`config.mk`:
```
export PLATFORM = asap7
export DESIGN_NAME = vga_pixel_fetch
export DESIGN_NICKNAME = d
export VERILOG_FILES = /design/src/rtl/vga_pkg.sv /design/src/rtl/vga_delay_line.sv /design/src/rtl/vga_pixel_fetch.sv
export SDC_FILE = /design/constraint.sdc
export NUM_CORES = 1
export LEC_CHECK = 0
export ABC_AREA = 1
export BUFFER_PORTS_ARGS = -buffer_cell BUFx2_ASAP7_75t_R
export CAP_MARGIN = 15
export CORE_ASPECT_RATIO = 1.5
export CORE_MARGIN = 3
export CORE_UTILIZATION = 25
export CORNER = TC
export CTS_CLUSTER_DIAMETER = 25
export DETAILED_ROUTE_END_ITERATION = 10
export GPL_TIMING_DRIVEN = 1
export HOLD_SLACK_MARGIN = 8.0
export PLACE_DENSITY_LB_ADDON = 0.05
export SYNTH_ARGS = -nofsm -noshare
export SYNTH_HDL_FRONTEND = slang
export SYNTH_SLANG_ARGS = --single-unit
```
`constraint.sdc`:
```
# times in ps, capacitances in fF
create_clock -name clk -period 280 [get_ports clk]
set_input_delay 56 -clock clk [delete_from_list [all_inputs] [get_ports clk]]
set_output_delay 56 -clock clk [all_outputs]
set_load 2 [all_outputs]
```
`src/rtl/vga_pkg.sv`:
```
// Shared VGA constants and the RGB332 to 4:4:4 colour expansion used by the
// sync generator and the pixel fetch stage.
package vga_pkg;

  localparam int ACT_W    = 120;
  localparam int ACT_H    = 160;
  localparam int FB_DEPTH = ACT_W * ACT_H;

  typedef struct packed {
    logic [3:0] r;
    logic [3:0] g;
    logic [3:0] b;
  } rgb444_t;

  // Replicate the MSBs so full-scale RGB332 maps to full-scale 4-bit pins.
  function automatic rgb444_t rgb332_to_444(input logic [7:0] d);
    rgb444_t c;
    c.r = {d[7:5], d[7]};
    c.g = {d[4:2], d[4]};
    c.b = {d[1:0], d[1:0]};
    return c;
  endfunction

endpackage

```
`src/rtl/vga_delay_line.sv`:
```
// Fixed-depth shift register with synchronous reset; keeps sync and blank
// flags aligned with the framebuffer read latency.
module vga_delay_line #(
  parameter int DEPTH = 3,
  parameter int WIDTH = 1
) (
  input  logic             clk,
  input  logic             rst,
  input  logic [WIDTH-1:0] i_d,
  output logic [WIDTH-1:0] o_q
);

  logic [WIDTH-1:0] r_stage [DEPTH];

  // NOTE: every stage is reset, not just the output, so a mid-frame reset
  // cannot release stale sync or strobe bits a few cycles later.
  always_ff @(posedge clk) begin
    if (rst) begin
      for (int i = 0; i < DEPTH; i++) r_stage[i] <= '0;
    end else begin
      r_stage[0] <= i_d;
      for (int i = 1; i < DEPTH; i++) r_stage[i] <= r_stage[i-1];
    end
  end

  assign o_q = r_stage[DEPTH-1];

endmodule

```
`src/rtl/vga_pixel_fetch.sv`:
```
// Turns sync-generator timing into framebuffer reads, expands RGB332 to the
// 4:4:4 VGA pins and owns front/back buffer selection.
module vga_pixel_fetch #(
  parameter int ACT_W = vga_pkg::ACT_W,
  parameter int ACT_H = vga_pkg::ACT_H,
  parameter int OFS_W = 15
) (
  input  logic             clk,
  input  logic             rst,
  input  logic             px_clk,
  input  logic             hsync_in,
  input  logic             vsync_in,
  input  logic             inframe,
  input  logic             newframe,
  input  logic             swap_req,
  output logic             swap_ack,
  output logic             front,
  output logic             fb_rd_en,
  output logic [OFS_W:0]   fb_addr,
  input  logic [7:0]       fb_rd_data,
  output logic [3:0]       vga_r,
  output logic [3:0]       vga_g,
  output logic [3:0]       vga_b,
  output logic             vga_hs,
  output logic             vga_vs,
  output logic             overrun
);

  import vga_pkg::*;

  localparam int               DEPTH    = ACT_W * ACT_H;
  localparam logic [OFS_W-1:0] LAST_OFS = OFS_W'(DEPTH - 1);

  logic             r_px_clk_q;
  logic             r_newframe_q;
  logic [OFS_W-1:0] r_ofs;
  logic             r_last_issued;
  logic             r_pending;
  logic             r_front;
  logic             r_swap_ack;
  logic             r_fb_rd_en;
  logic [OFS_W:0]   r_fb_addr;
  logic             r_overrun;
  rgb444_t          r_rgb;

  logic             w_px_en;
  logic             w_nf_rise;
  logic             w_fetch;
  logic [OFS_W-1:0] w_fetch_ofs;
  logic [1:0]       w_strobe_d;
  logic [1:0]       w_sync_d;

  assign w_px_en     = px_clk & ~r_px_clk_q;
  assign w_nf_rise   = newframe & ~r_newframe_q;
  assign w_fetch     = w_px_en & inframe;
  // A frame restart in the same cycle as a fetch reads address 0.
  assign w_fetch_ofs = w_nf_rise ? '0 : r_ofs;

  // NOTE: all state here uses non-blocking assignments so the later clear
  // and increment branches see the same pre-edge values of r_ofs.
  always_ff @(posedge clk) begin
    if (rst) begin
      r_px_clk_q    <= 1'b0;
      r_newframe_q  <= 1'b0;
      r_ofs         <= '0;
      r_last_issued <= 1'b0;
      r_fb_rd_en    <= 1'b0;
      r_fb_addr     <= '0;
      r_overrun     <= 1'b0;
    end else begin
      r_px_clk_q   <= px_clk;
      r_newframe_q <= newframe;
      r_fb_rd_en   <= w_fetch;
      if (w_nf_rise) begin
        r_ofs         <= '0;
        r_last_issued <= 1'b0;
      end
      if (w_fetch) begin
        r_fb_addr <= {r_front, w_fetch_ofs};
        if (w_fetch_ofs == LAST_OFS) begin
          // The last pixel may be read once; any further read is an overrun.
          if (r_last_issued && !w_nf_rise) r_overrun <= 1'b1;
          r_last_issued <= 1'b1;
        end else if (!w_nf_rise) begin
          r_ofs <= r_ofs + 1'b1;
        end
      end
    end
  end

  always_ff @(posedge clk) begin
    if (rst) begin
      r_front    <= 1'b0;
      r_pending  <= 1'b0;
      r_swap_ack <= 1'b0;
    end else begin
      r_swap_ack <= 1'b0;
      if (w_nf_rise && (r_pending || swap_req)) begin
        r_front    <= ~r_front;
        r_pending  <= 1'b0;
        r_swap_ack <= 1'b1;
      end else if (swap_req) begin
        r_pending <= 1'b1;
      end
    end
  end

  vga_delay_line #(.DEPTH(3), .WIDTH(2)) u_sync_delay (
    .clk (clk),
    .rst (rst),
    .i_d ({hsync_in, vsync_in}),
    .o_q (w_sync_d)
  );

  // Bit 1 marks a pixel slot, bit 0 says a read was issued in that slot.
  vga_delay_line #(.DEPTH(2), .WIDTH(2)) u_blank_delay (
    .clk (clk),
    .rst (rst),
    .i_d ({w_px_en, w_fetch}),
    .o_q (w_strobe_d)
  );

  always_ff @(posedge clk) begin
    if (rst) begin
      r_rgb <= '0;
    end else if (w_strobe_d[1]) begin
      r_rgb <= w_strobe_d[0] ? rgb332_to_444(fb_rd_data) : '0;
    end
  end

  assign swap_ack = r_swap_ack;
  assign front    = r_front;
  assign fb_rd_en = r_fb_rd_en;
  assign fb_addr  = r_fb_addr;
  assign overrun  = r_overrun;
  assign vga_r    = r_rgb.r;
  assign vga_g    = r_rgb.g;
  assign vga_b    = r_rgb.b;
  assign vga_hs   = w_sync_d[1];
  assign vga_vs   = w_sync_d[0];

endmodule

```
After elaboration in Yosys (flattened, before gate mapping)

Memory sizes are Yosys's and may differ from the RTL's.
Cells that the tools add are included.
W data, S select, Z words.

Bitwise logic cells: 11
Order comparisons: 0
Add/subtract/negate cells: 1
Equal/unequal tests: 1
Multipliers: 0
Reduce and logical (&&, ||, !) cells: 6
Divide/modulo/power cells: 0
Shift-type cells: 0
Mux-type cells: 17

Operators by type and width:

| cell                    | count |
|---|---|
| $mux W15                | 4 |
| $add A15 B1 Y15 const B | 1 |
| $eq A15 B15 Y1 const B  | 1 |
| $mux W12                | 1 |
| $mux W2                 | 5 |
| $mux W1                 | 7 |
| $or A1 B1 Y1            | 5 |
| $and A1 B1 Y1           | 3 |
| $not A1 Y1              | 3 |
| $reduce_and A3 Y1       | 1 |
| $logic_and A1 B1 Y1     | 2 |
| $reduce_or A2 Y1        | 1 |
| $logic_not A1 Y1        | 1 |
| $logic_or A1 B1 Y1      | 1 |

Memories: 2
RAM bits: 10
Latch bits: 0
Flip-flop bits (word level): 51
Bits in read-only memories: 0
Logic and storage cells: 51
Bits of input ports: 16

Memories:

| name                  | words | width | read ports | clocked after memory_dff | write ports | line                 | source |
|---|---|---|---|---|---|---|---|
| u_sync_delay.r_stage  | 3     | 2     | 3          | 0                        | 3           | vga_delay_line.sv:13 | `logic [WIDTH-1:0] r_stage [DEPTH];` |
| u_blank_delay.r_stage | 2     | 2     | 2          | 0                        | 2           | vga_delay_line.sv:13 |  |

Logic depth before layout (Yosys ltp)

Gate-level depths: netlist of run 1.

Depth after elaboration: 6
Depth in mapped cells: 8
Gate-level depth less buffers: 7

Modules after synthesis

From an unflattened synthesis of run 1, not the netlist that was laid out.

Cell total of the unflattened synthesis: 312
Area, all modules: 39.716 um2

By module, submodules not included:

| module                         | seq. area each (um2) | area an instance (um2) | times used | cells an instance |
|---|---|---|---|---|
| vga_pixel_fetch                | 13.705               | 34.671                 | 1          | 279 |
| vga_delay_line (u_sync_delay)  | 1.750                | 3.208                  | 1          | 19 |
| vga_delay_line (u_blank_delay) | 1.166                | 1.837                  | 1          | 14 |

Worst setup path before layout of run 1

No wires, ideal clock.

Path kind: register to register
Start: register r_ofs[3]
End: register r_ofs[10]
Stages on the path, launching flop included: 7
Arrival time: 198.5 ps
Data required time: 259.8 ps
Setup slack: 61.3 ps
Library setup time: 20.2 ps
Path through: DFFHQNx1 NOR2x1 NAND2x2 NOR2x2 NAND2x2 OR2x2 AND3x2

Word-level cells in the longest chain between the ends: 4
Elaborated cells on any way between the ends: 6

RTL lines:

| what                                        | line                                         | source |
|---|---|---|
| from (decl)                                 | vga_pixel_fetch.sv:36                        | `logic [OFS_W-1:0] r_ofs;` |
| from (signal assigned)                      | vga_pixel_fetch.sv:85                        | `r_ofs <= r_ofs + 1'b1;` |
| $add A15 B1 Y15 or $mux W15 (tied branches) | vga_pixel_fetch.sv:85, vga_pixel_fetch.sv:57 |  |
| $mux W15 or $eq A15 B15 Y1 (tied branches)  | vga_pixel_fetch.sv:84, vga_pixel_fetch.sv:80 |  |
| $mux W15 (*)                                | vga_pixel_fetch.sv:80                        | `if (w_fetch_ofs == LAST_OFS) begin` |
| $mux W15 (*)                                | vga_pixel_fetch.sv:78                        | `if (w_fetch) begin` |

Mark *: on every way between the ends. The rest lies on a longest branch, timed or not.
A chain may end at the register's enable or synchronous reset.

Worst setup path in the final report of run 1

Start: register r_newframe_q
End: register r_ofs[8]

Word-level cells in the longest chain between the ends: 6
Elaborated cells on any way between the ends: 7

RTL lines:

| what                                       | line                                         | source |
|---|---|---|
| from (decl)                                | vga_pixel_fetch.sv:35                        | `logic r_newframe_q;` |
| from (signal assigned)                     | vga_pixel_fetch.sv:72                        | `r_newframe_q <= newframe;` |
| $not A1 Y1 (*)                             | vga_pixel_fetch.sv:54                        | `assign w_nf_rise = newframe & ~r_newframe_q;` |
| $and A1 B1 Y1 (*)                          | vga_pixel_fetch.sv:54                        |  |
| $mux W15                                   | vga_pixel_fetch.sv:57, vga_pixel_fetch.sv:74 |  |
| $eq A15 B15 Y1 or $mux W15 (tied branches) | vga_pixel_fetch.sv:80, vga_pixel_fetch.sv:84 |  |
| $mux W15                                   | vga_pixel_fetch.sv:80                        |  |
| $mux W15 (*)                               | vga_pixel_fetch.sv:78                        |  |

Marks and branches as above.

==> results of run 1 <==
## metrics by stage
stage               utilization  total power, uW
finish                    0.305              447
global route              0.305              463
CTS                       0.305              454
detailed placement        0.295              297
global placement          0.295              297
floorplan                     -              284
## sequential cells by signal, summed over array words and instances (netlist names)
signal and cells:
r_ofs 15, vga_b 2, vga_g 3, overrun 1, fb_addr 16, r_pending 1, u_blank_delay.r_stage 4, u_sync_delay.r_stage 6
front 1, r_last_issued 1, r_newframe_q 1, swap_ack 1, vga_r 3, r_px_clk_q 1
## final cells by class
class	count	area, sq um	area share
repair buffers	62	4.68	0.0994
flip-flops and latches	56	16.3	0.347
well taps	112	3.27	0.0693
multi-input cells	175	19.1	0.405
clock buffers	6	0.948	0.0201
inverters	52	2.35	0.0498
clock inverters	2	0.452	0.00959
## logic make-up (layout without fill, tap and decap cells)
logic type / Yosys count / after routing / share of synthesized area
compound gates: 73 / 73 / 0.208
xor+xnor: 1 / 1 / 0.00407
buf+inv: 70 / 122 / 0.101
flops: 56 / 56 / 0.415
simple gates: 101 / 101 / 0.273
## power breakdown
group / switching, uW / internal (uW)
Sequential: 2.83 / 242
Clock: 87.4 / 73.9
Combinational: 23.5 / 18.0
Total: 114 / 333
## cell usage in the layout, fill, tap and decap left out, drive strengths merged
cell	n
OAI22	1
NOR3	4
XOR2	1
AOI21	18
CKINVDC	1
AO22	11
AND2	23
OR2	1
AND3	8
OA211	10
NAND3	7
NOR2	35
NAND2	20
AOI211	1
OA21	12
DFFHQN	56
INV	53
BUF	68
AO21	14
OR3	3
OAI21	6
## worst max path at each step
| stage | from | to | slack (ps) | depth (start not counted) |
|---|---|---|---|---|
| after floorplan | r_ofs[3]$_SDFF_PP0_ | r_ofs[10]$_SDFF_PP0_ | 61 | 6 |
| after global placement | newframe | r_ofs[8]$_SDFF_PP0_ | 24 | 7 |
| after detailed placement | newframe | r_ofs[8]$_SDFF_PP0_ | 21 | 7 |
| after CTS | r_px_clk_q$_SDFF_PP0_ | r_ofs[6]$_SDFF_PP0_ | 33 | 5 |
| after global routing | r_px_clk_q$_SDFF_PP0_ | r_ofs[1]$_SDFF_PP0_ | 23 | 5 |
| final | r_newframe_q$_SDFF_PP0_ | r_ofs[8]$_SDFF_PP0_ | 34 | 6 |
## per-layer routing
metal,global-route usage,up-vias,part of all wire
M1,-,1049,-
M2,0.0638,1287,0.37
M3,0.0710,81,0.51
M4,0.0128,23,0.073
M5,0.0114,0,0.039
M6,0,0,0
M7,0,-,0
==> run summary, run 1 <==
For this run, design rule violations remaining after detail routing come to 0. The worst slew margin relative to its limit is 0.704. The worst voltage drop across the vdd grid is 3.30 mV. In this run the most critical hold path is launched from newframe. The number of pins with negative max-slew slack in the final report came out at 0. The clock drives 56 sinks.

The total length of routed M3 wires is 473 um. The number of instances in the synthesized netlist is 301. The number of nets handed over by synthesis was 317. Clock tree synthesis inserted a total of 5 buffers. The worst-case setup margin in the final layout is 33.9 ps. The setup check on the worst reg-to-reg path leaves a slack of 34 ps. The netlist area before placement came out at 39.4 sq um.

The number of synthesis warnings came out at 2. The endpoint of the worst register-to-register path is r_ofs[8]$_SDFF_PP0_. After clock tree synthesis, the repair step resized 0 gates. The wire length on M4 is 67 um. The average vias per placed instance came out at 5.25.

The H-tree was split into 2 levels. The clock network latency to the later pin of the worst-skew pair is 62 ps. STA puts the critical path data required time at 327 ps. The static leakage came out at 0.0405 uW.

Of the cells placed in the final design, the portion with a size suffix greater than 1 is 0.391. The kind of cell adding the most delay to the critical path is simple AND/OR/NAND/NOR gates. The most common cell in the synthesized netlist is DFFHQNx1_ASAP7_75t_R.

The final antenna diode count is 0. The transition time at the pin with the least slew margin is 94.7 ps. Summing all placed instances gives a cell area of 45.6 sq um. The worst setup path is captured at a flip-flop. Timing analysis after detailed placement gives a worst setup slack of 21.3 ps.

The cell with the largest stage delay on the worst path is DFFHQNx1_ASAP7_75t_R. The detailed placer's ending HPWL came out at 748 um. The number of setup violations in the final report came out at 0. The worst setup path is launched from a flip-flop.

For this run, the slowest stage of the critical path takes 61 ps. The flow ran to the end, and the final reports show no timing, DRC or antenna violations. The global-route wire length before repair came out at 1410 um. The remaining global-route overflow came out at 0. The first-pass iteration count of the detailed router is 2. The DRC violation total after the first TritonRoute iteration came out at 15. The top-level port count is 50. The worst-path maximum fanout came out at 14. The async set-or-reset flop fraction in the synthesized netlist came out at 0. The sequential element share of the synthesized area is 0.415. The via count of the first global-routing pass is 2405. The summed negative setup slack over all endpoints is 0 ps.

The flip-flop and latch count after synthesis is 56. The core outline area came out at 154 sq um. The buffers plus inverters on the worst setup path is 1.

The worst hold slack after final layout came out at 11.5 ps. The overall routed net length came out at 920 um. At the end of the flow, the number of nets in the layout was 368. The number of input and output port buffers inserted came out at 49. In this run the deepest clock path goes through 2 buffers. The largest area contributor in the synthesized netlist is DFFHQNx1_ASAP7_75t_R. The die is 16.2 um wide.

For this block, the via count after detailed routing is 2440. The weighted congestion at the end of routability-driven global placement is 0.506. The number of library cell types mapped by synthesis came out at 28. The areal power density over the cells is 9490 nW/um^2. The area fraction of the dominant cell type after synthesis is 0.415.

The die outline area came out at 347 sq um. The clock tree from TritonCTS is done. Walking the worst path, the cells encountered are AND2x2, INVx1, AOI21x1, NAND3x1, NAND2x1, AOI21x1.

The number of standard-cell rows in the floorplan came out at 56. The number of max-cap violations came out at 0. In the post-synthesis netlist, the biggest area contributors are DFFHQNx1_ASAP7_75t_R, NOR2x1_ASAP7_75t_R, AOI21x1_ASAP7_75t_R, INVx1_ASAP7_75t_R, AND2x2_ASAP7_75t_R. The layout filler cell count came out at 772.

The final design instance area without fill is 47.1 sq um. The commonest register cell after synthesis is DFFHQNx1_ASAP7_75t_R. Subtracting the final worst setup slack from the clock period gives 246 ps. Counting cells, the worst reg-to-reg path comes to 6. Setup repair after global routing left no endpoint under its margin. The number of non-filler instances in the completed layout came out at 465. The per-instance average area after synthesis came out at 0.131 sq um. The number of cells traversed by the worst hold path is 2. The setup skew after layout is 4.95 ps. After synthesis, the most frequently instantiated cells are DFFHQNx1_ASAP7_75t_R, INVx1_ASAP7_75t_R, NOR2x1_ASAP7_75t_R. The number of nets with antenna violations after detailed routing is 0. For this run, the total global-route usage over all layers was measured as 0.0330. Clock-pin slew was measured on the worst setup and hold paths at 34 ps. The period utilization came out at 0.879. The cell sitting at the root of the clock tree is a BUFx4_ASAP7_75t_R. The vertical die dimension came out at 21.4 um. The post-synthesis to final-layout area growth came out at 19.6%. The post-detailed-route wirelength per cell came out at 1.98 um. The worst hold path terminates at r_newframe_q$_SDFF_PP0_. The type of the most critical hold path is input port to flip-flop. The critical path is of the flip-flop to flip-flop type. The cell repeated most along the worst path is AOI21x1_ASAP7_75t_R. The data arrival time of the worst path came out at 293 ps.

The total of hold buffers inserted after clock tree synthesis came out at 2. The maximum clock frequency came out at 4.06 GHz. The worst register-to-register path begins at r_newframe_q$_SDFF_PP0_. The number of instances in the placed design came out at 455. The number of buffers inserted to repair setup after CTS is 0.

The starting density of the core came out at 0.255. The number of hold violations in the final report came to 0. The largest net degree at the start of global routing came out at 20. The routed length on M2 came out at 342 um.
No activity file was read; power rests on OpenSTA's default activity.
==> run 2: changes to the inputs <==
==> constraint.sdc (replaced) <==
# times in ps, capacitances in fF
create_clock -name clk -period 280 [get_ports clk]
set_input_delay 42 -clock clk [delete_from_list [all_inputs] [get_ports clk]]
set_output_delay 42 -clock clk [all_outputs]
set_load 2 [all_outputs]
==> run 2 against run 1 <==
Sequential power is essentially flat. Fmax grew 1.1%. Sequential cell count is the same. Power shrank 9.0%. Largest cell class unchanged. Utilization shrank 0.35 points. Critical path type unchanged. Critical path depth grew 1. Register-to-register slack gained 3 ps. Global-route usage shrank 0.062 points. Non-clock buffer count grew 1. First-iteration DRC count grew 73%. Sequential share of layout area grew 0.40 points. Worst hold slack gained 2.6 ps.
==> run summary, run 2 (same netlist as run 1, synthesis figures left out) <==
The number of cells on the worst reg-to-reg path is 7. Leaving out fill and tap cells, the most frequent cells in the layout are BUFx2_ASAP7_75t_R, DFFHQNx1_ASAP7_75t_R, INVx1_ASAP7_75t_R, NOR2x1_ASAP7_75t_R, AND2x2_ASAP7_75t_R. The average vias per placed instance is 5.27. The number of standard-cell rows in the floorplan is 56. The worst setup path is launched from a flip-flop. The total of hold buffers inserted after clock tree synthesis is 6. The number of clock buffers inserted by TritonCTS came out at 5. The data arrival time of the worst path came out at 290 ps.

The post-layout total power is 407 uW. The remaining global-route overflow is 0. The endpoint identified for the worst register-to-register timing path is r_ofs[3]$_SDFF_PP0_.

The DRC violation total after the first TritonRoute iteration came out at 26. VDD sags by at most 2.93 mV. The summed negative setup slack over all endpoints came out at 0 ps.

Data on the critical path is required at its endpoint by 327 ps. Pin placement for this block handled 50 I/O pins. The signal on the critical path passes through NAND3x2, BUFx3, NOR2x1, BUFx3, AND3x1, NOR2x1, AOI21x1.

The number of cells traversed by the worst hold path came out at 3. In the final design database the tool counted 369 nets. For hold timing, the worst endpoint is u_sync_delay.r_stage[0][0]$_SDFF_PP0_. The number of hold violations in the final report came out at 0. The clock transition at the registers of the reported paths came out at 31 ps. The critical path's largest stage delay came out at 70 ps. The vertical die dimension came out at 21.4 um. In this run, placement finished with an instance count of 452. Once layout is complete, the cells apart from fillers number 466.

The number of input and output port buffers inserted is 49. Setup violations remaining at the end of the flow were counted as 0. For this design, the sink count on the clock tree is 56. The starting density of the core came out at 0.255. The via count of the first global-routing pass is 2421.

The width of the die came out at 16.2 um. The H-tree generated during clock tree synthesis spans 2 levels. The post-synthesis to final-layout area growth is 18.2%.

The maximum count of clock buffers along a single path is 2. TritonCTS built the clock tree. Setup repair after global routing left no endpoint under its margin. The worst register-to-register path begins at r_px_clk_q$_SDFF_PP0_. The register-to-register path setup slack came out at 36 ps.

The worst slew margin relative to its limit came out at 0.681. The flip-flop count of the largest register after layout came out at 16. The analysis attributes to cell leakage a power of 0.0397 uW. The first-pass iteration count of the detailed router is 4. The post-detailed-route wirelength per cell came out at 1.98 um. The weighted congestion at the end of routability-driven global placement is 0.521. The largest net degree at the start of global routing is 20. The cell with the largest stage delay on the worst path is DFFHQNx1_ASAP7_75t_R. Dividing the final minimum period by the clock period gives 0.870.

The number of buffers inserted to repair setup after CTS is 0. The count of unresolved DRC violations after routing came out at 0. The smallest clock period supported by the final layout is computed as 244 ps. The number of pins with negative max-slew slack in the final report was 0.

The setup skew after layout came out at 4.34 ps. The transition time at the pin with the least slew margin is 102 ps. The detailed placer's ending HPWL came out at 745 um. The placement-stage worst setup slack came out at 34.4 ps. The min-delay analysis places its worst path in the category input port to flip-flop. Once detail routing completed, the nets flagged for antenna violations numbered 0. The overall fraction of global-route tracks in use is 0.0323. The flow ran to the end, and the final reports show no timing, DRC or antenna violations. For the worst-skew pair, the clock arrives at the later sink with an insertion delay of 61 ps.

The number of max-cap violations came out at 0. The count of cells resized by post-cts repair is 0. STA classifies the critical path endpoint as a flip-flop. The areal power density over the cells is 8740 nW/um^2. The worst hold path begins at vsync_in. The global-route wire length before repair came out at 1380 um. The clock tree root driver cell is BUFx4_ASAP7_75t_R. Along the worst path, the maximum fanout reaches 19.

By startpoint and endpoint, the worst setup path is classified as flip-flop to flip-flop. The core region is 154 sq um. The worst-case setup margin in the final layout came out at 36.4 ps.

The maximum clock frequency is 4.11 GHz. The via count came out at 2455. The overall routed net length is 923 um. The final antenna diode count is 0. The die outline area is 347 sq um. The share of layout cells above drive strength 1 is 0.393.
[run 2: changes by cell type in the layout (fill, tap and decap cells not counted), sizes merged]
cell / delta
INV: +1
BUF: +1
CKINVDC: -1
[run 2: routing by layer]
metal  routed length, um  global-route usage  up-vias
M3                   474              0.0702       86
M6                     0                   0        0
M1                     -                   -     1051
M4                    73              0.0131       25
M2                   341              0.0620     1293
M5                    34              0.0106        0
M7                     0                   0        -
[run 2: worst max path at each step]
stage                           from                    to  slack, ps
2_1_floorplan    r_ofs[3]$_SDFF_PP0_  r_ofs[10]$_SDFF_PP0_         61
3_3_place_gp                newframe   r_ofs[8]$_SDFF_PP0_         33
3_5_place_dp                newframe   r_ofs[8]$_SDFF_PP0_         34
4_1_cts        r_px_clk_q$_SDFF_PP0_   r_ofs[3]$_SDFF_PP0_         35
5_1_grt        r_px_clk_q$_SDFF_PP0_   r_ofs[3]$_SDFF_PP0_         24
6_report       r_px_clk_q$_SDFF_PP0_   r_ofs[3]$_SDFF_PP0_         36
[run 2: final cells by class]
type	count	area, sq um
Fill cell	752	108
Multi-Input combinational cell	175	19.1
Sequential cell	56	16.3
Timing Repair Buffer	63	4.77
Tap cell	112	3.27
Inverter	52	2.35
Clock buffer	6	0.583
Clock inverter	2	0.190
[run 2: critical path: cells and delay by family (launching register included)]
| kind | cells | cell delay (ps) |
|---|---|---|
| buffers and inverters | 2 | 65 |
| AO/OA/AOI/OAI | 1 | 12 |
| AND/OR/NAND/NOR | 4 | 82 |
| flip-flops | 1 | 70 |
[run 2: through the flow]
stage,hold WS (ps),util,instance area (sq um)
6_report,14.2,0.302,46.6
5_1_grt,9.90,0.302,46.6
4_1_cts,11.5,0.302,46.6
3_5_place_dp,49.2,0.294,45.4
3_3_place_gp,49.0,0.294,45.4
2_1_floorplan,45.3,-,39.4
[run 2: power by group]
part           internal, uW  leakage (uW)  switching, uW
Combinational          18.4        0.0264           23.6
Clock                  40.4      0.000895           80.0
Sequential              242        0.0124           2.79
Total                   300        0.0397            106
==> run 3: changes to the inputs <==
BUFFER_PORTS_ARGS = default   (was -buffer_cell BUFx2_ASAP7_75t_R)
DONT_BUFFER_PORTS = 1   (was default)
==> run 3 against run 2 <==
Clock skew up 1.8 ps. Sequential share of layout area rose by 2.0 points. Sequential cell count unchanged. Via count shrank 3.4%. First-iteration DRC count shrank 7.7%. Global-route usage hardly changed. Utilization down 1.6 points. Critical path type unchanged. Largest power group unchanged. Die area unchanged. Worst hold slack lost 0.66 ps. Routed wire length increased by 0.43%.
==> run summary, run 3 (same netlist as run 1, synthesis figures left out) <==
The number of pins with negative max-slew slack in the final report came to 0. The core outline area came out at 154 sq um. The run finished with clean final reports. The routed length on M2 came out at 343 um. The placement-stage worst setup slack is 41.1 ps. The library cell used most frequently in the layout, excluding fill and tap cells, is DFFHQNx1_ASAP7_75t_R. The wire length on M4 is 80 um. The detailed placer's ending HPWL is 724 um. The remaining global-route overflow came out at 0. The worst path in the final design needs a cycle of 243 ps, including I/O delays and setup.

The setup check on the worst reg-to-reg path leaves a slack of 37 ps. The weighted congestion at the end of routability-driven global placement is 0.526. Setup repair after global routing left no endpoint under its margin. The transition time at the pin with the least slew margin came out at 123 ps. The critical path is of the flip-flop to flip-flop type. The footprint of the multi-input gates is 19.1 sq um. The worst setup path is launched from a flip-flop.

The global-route wire length before repair came out at 1350 um. The worst voltage drop across the vdd grid came out at 3.27 mV. The number of cells traversed by the worst hold path is 3. The startpoint identified for the worst register-to-register timing path is r_newframe_q$_SDFF_PP0_. For this configuration, the core starts out at a cell density of 0.255.

From left edge to right edge, the die measures 16.2 um. The clock network latency to the later pin of the worst-skew pair is 62 ps. Measured in cells, the most critical reg-to-reg path has a length of 6.

The number of hold violations in the final report came to 0. The endpoint identified for the worst register-to-register timing path is r_ofs[5]$_SDFF_PP0_. The number of setup violations in the final report is 0.

The library cells used most frequently in the layout, excluding fill and tap cells, are DFFHQNx1_ASAP7_75t_R, INVx1_ASAP7_75t_R, NOR2x1_ASAP7_75t_R, AND2x2_ASAP7_75t_R, BUFx2_ASAP7_75t_R. The overall routed net length is 927 um. The clock net in this run drives a total of 56 sinks. The worst slew margin relative to its limit is 0.617. The via count of the first global-routing pass is 2233. Detailed routing inserted a total of 2371 vias. Data on the critical path is required at its endpoint by 336 ps. The number of max-cap violations is 0. The post-detailed-route wirelength per cell came out at 2.15 um. STA classifies the critical path endpoint as a flip-flop. At the worst endpoint, the arrival time is 299 ps. The die outline area is 347 sq um. The first-pass iteration count of the detailed router came out at 4. The count of buffers added on input and output ports is 0. The worst-case setup margin in the final layout came out at 37.4 ps. The tightest min-delay check is of the input port to flip-flop type. The setup skew after layout came out at 6.11 ps.

The areal power density over the cells came out at 9130 nW/um^2. The summed negative setup slack over all endpoints is 0 ps. TritonCTS built the clock tree. From synthesis to final layout, the design area changed by 11.8%.

The worst-path maximum fanout came out at 13. The highest metal layer carrying signal wires in the routed design is M5. The maximum level of the CTS H-tree came out at 2.

The final antenna diode count is 0. Entering global routing, the biggest net connects 19 pins. After the last flow step, the layout net total stands at 335.

The most critical setup path has its endpoint at r_ofs[5]$_SDFF_PP0_. Of the available clock period, the critical path in the final layout requires 0.866. The vertical die dimension is 21.4 um. The DRC violation total after the first TritonRoute iteration came out at 24. The number of standard-cell rows in the floorplan is 56. The number of clock buffers inserted by TritonCTS came out at 5. The flip-flop count of the largest register after layout is 16. The count of cells resized by post-cts repair came out at 0.

The clock tree root driver cell is BUFx4_ASAP7_75t_R. The maximum clock frequency is 4.12 GHz. The top-level port count is 50. Clock-pin slew was measured on the worst setup and hold paths at 35 ps. Across every metal layer, demand over resource in global routing totals 0.0320. The maximum count of clock buffers along a single path came out at 2.

The share of layout cells above drive strength 1 is 0.328. The layout filler cell count is 737. The average vias per placed instance came out at 5.49.

The detail route stage leaves a number of antenna-violating nets equal to 0. The count of unresolved DRC violations after routing came out at 0. The most critical setup path has its startpoint at r_newframe_q$_SDFF_PP0_. The sequential cell area is 16.3 sq um. The total length of routed M3 wires came out at 467 um.

The analysis attributes to cell leakage a power of 0.0355 uW.
[run 3: cell types whose count changed in the layout (fill, tap and decap cells not counted)]
cell                delta
BUFx2_ASAP7_75t_R     -34
BUFx3_ASAP7_75t_R      +1
BUFx6f_ASAP7_75t_R     -1
[run 3: layout make-up]
| type | count | area share |
|---|---|---|
| inverters | 52 | 0.0533 |
| clock inverters | 2 | 0.00430 |
| clock buffers | 6 | 0.0132 |
| well taps | 112 | 0.0742 |
| flip-flops and latches | 56 | 0.371 |
| repair buffers | 29 | 0.0507 |
| multi-input cells | 175 | 0.433 |
[run 3: worst max-delay path: stages (launching register included)]
cell and delay [ps]:
DFFHQNx1_ASAP7_75t_R 62, AND2x2_ASAP7_75t_R 46, NOR2x1_ASAP7_75t_R 41, INVx1_ASAP7_75t_R 36, NOR2x1_ASAP7_75t_R 19, AOI21x1_ASAP7_75t_R 15, AOI21x1_ASAP7_75t_R 11
[run 3: power breakdown]
group / total, uW / switching [uW] / internal (uW) / leakage (uW)
Combinational: 37.5 / 22.3 / 15.2 / 0.0222
Clock: 120 / 79.8 / 40.4 / 0.000895
Sequential: 244 / 2.81 / 242 / 0.0124
[run 3: worst min path at each step]
stage | endpoint | startpoint
final | u_sync_delay.r_stage[0][0]$_SDFF_PP0_ | vsync_in
after global placement | u_sync_delay.r_stage[0][2]$_SDFF_PP0_ | rst
after global routing | u_sync_delay.r_stage[0][0]$_SDFF_PP0_ | vsync_in
after CTS | u_sync_delay.r_stage[0][0]$_SDFF_PP0_ | vsync_in
after detailed placement | u_sync_delay.r_stage[0][2]$_SDFF_PP0_ | rst
after floorplan | u_blank_delay.r_stage[0][1]$_SDFF_PP0_ | px_clk
[run 3: what timing repair did]
item,CTS,global route
hold endpoints to repair,34,0
hold buffers,21,0
setup buffers,0,0
[run 3: through the flow]
stage                util  hold slack, ps  cell area, sq um  power, uW  cells
finish              0.285            13.5              44.0        402    432
global route        0.285            9.00              44.0        416    432
CTS                 0.285            10.7              44.0        409    432
detailed placement  0.270            44.3              41.7        286    403
global placement    0.270            43.8              41.7        286    403
floorplan               -            45.3              39.4        284    301
[run 3: layer usage]
layer	global-route usage	vias to the layer above
M7	0	-
M2	0.0604	1279
M4	0.0154	29
M6	0	0
M5	0.0112	0
M1	-	983
M3	0.0680	80
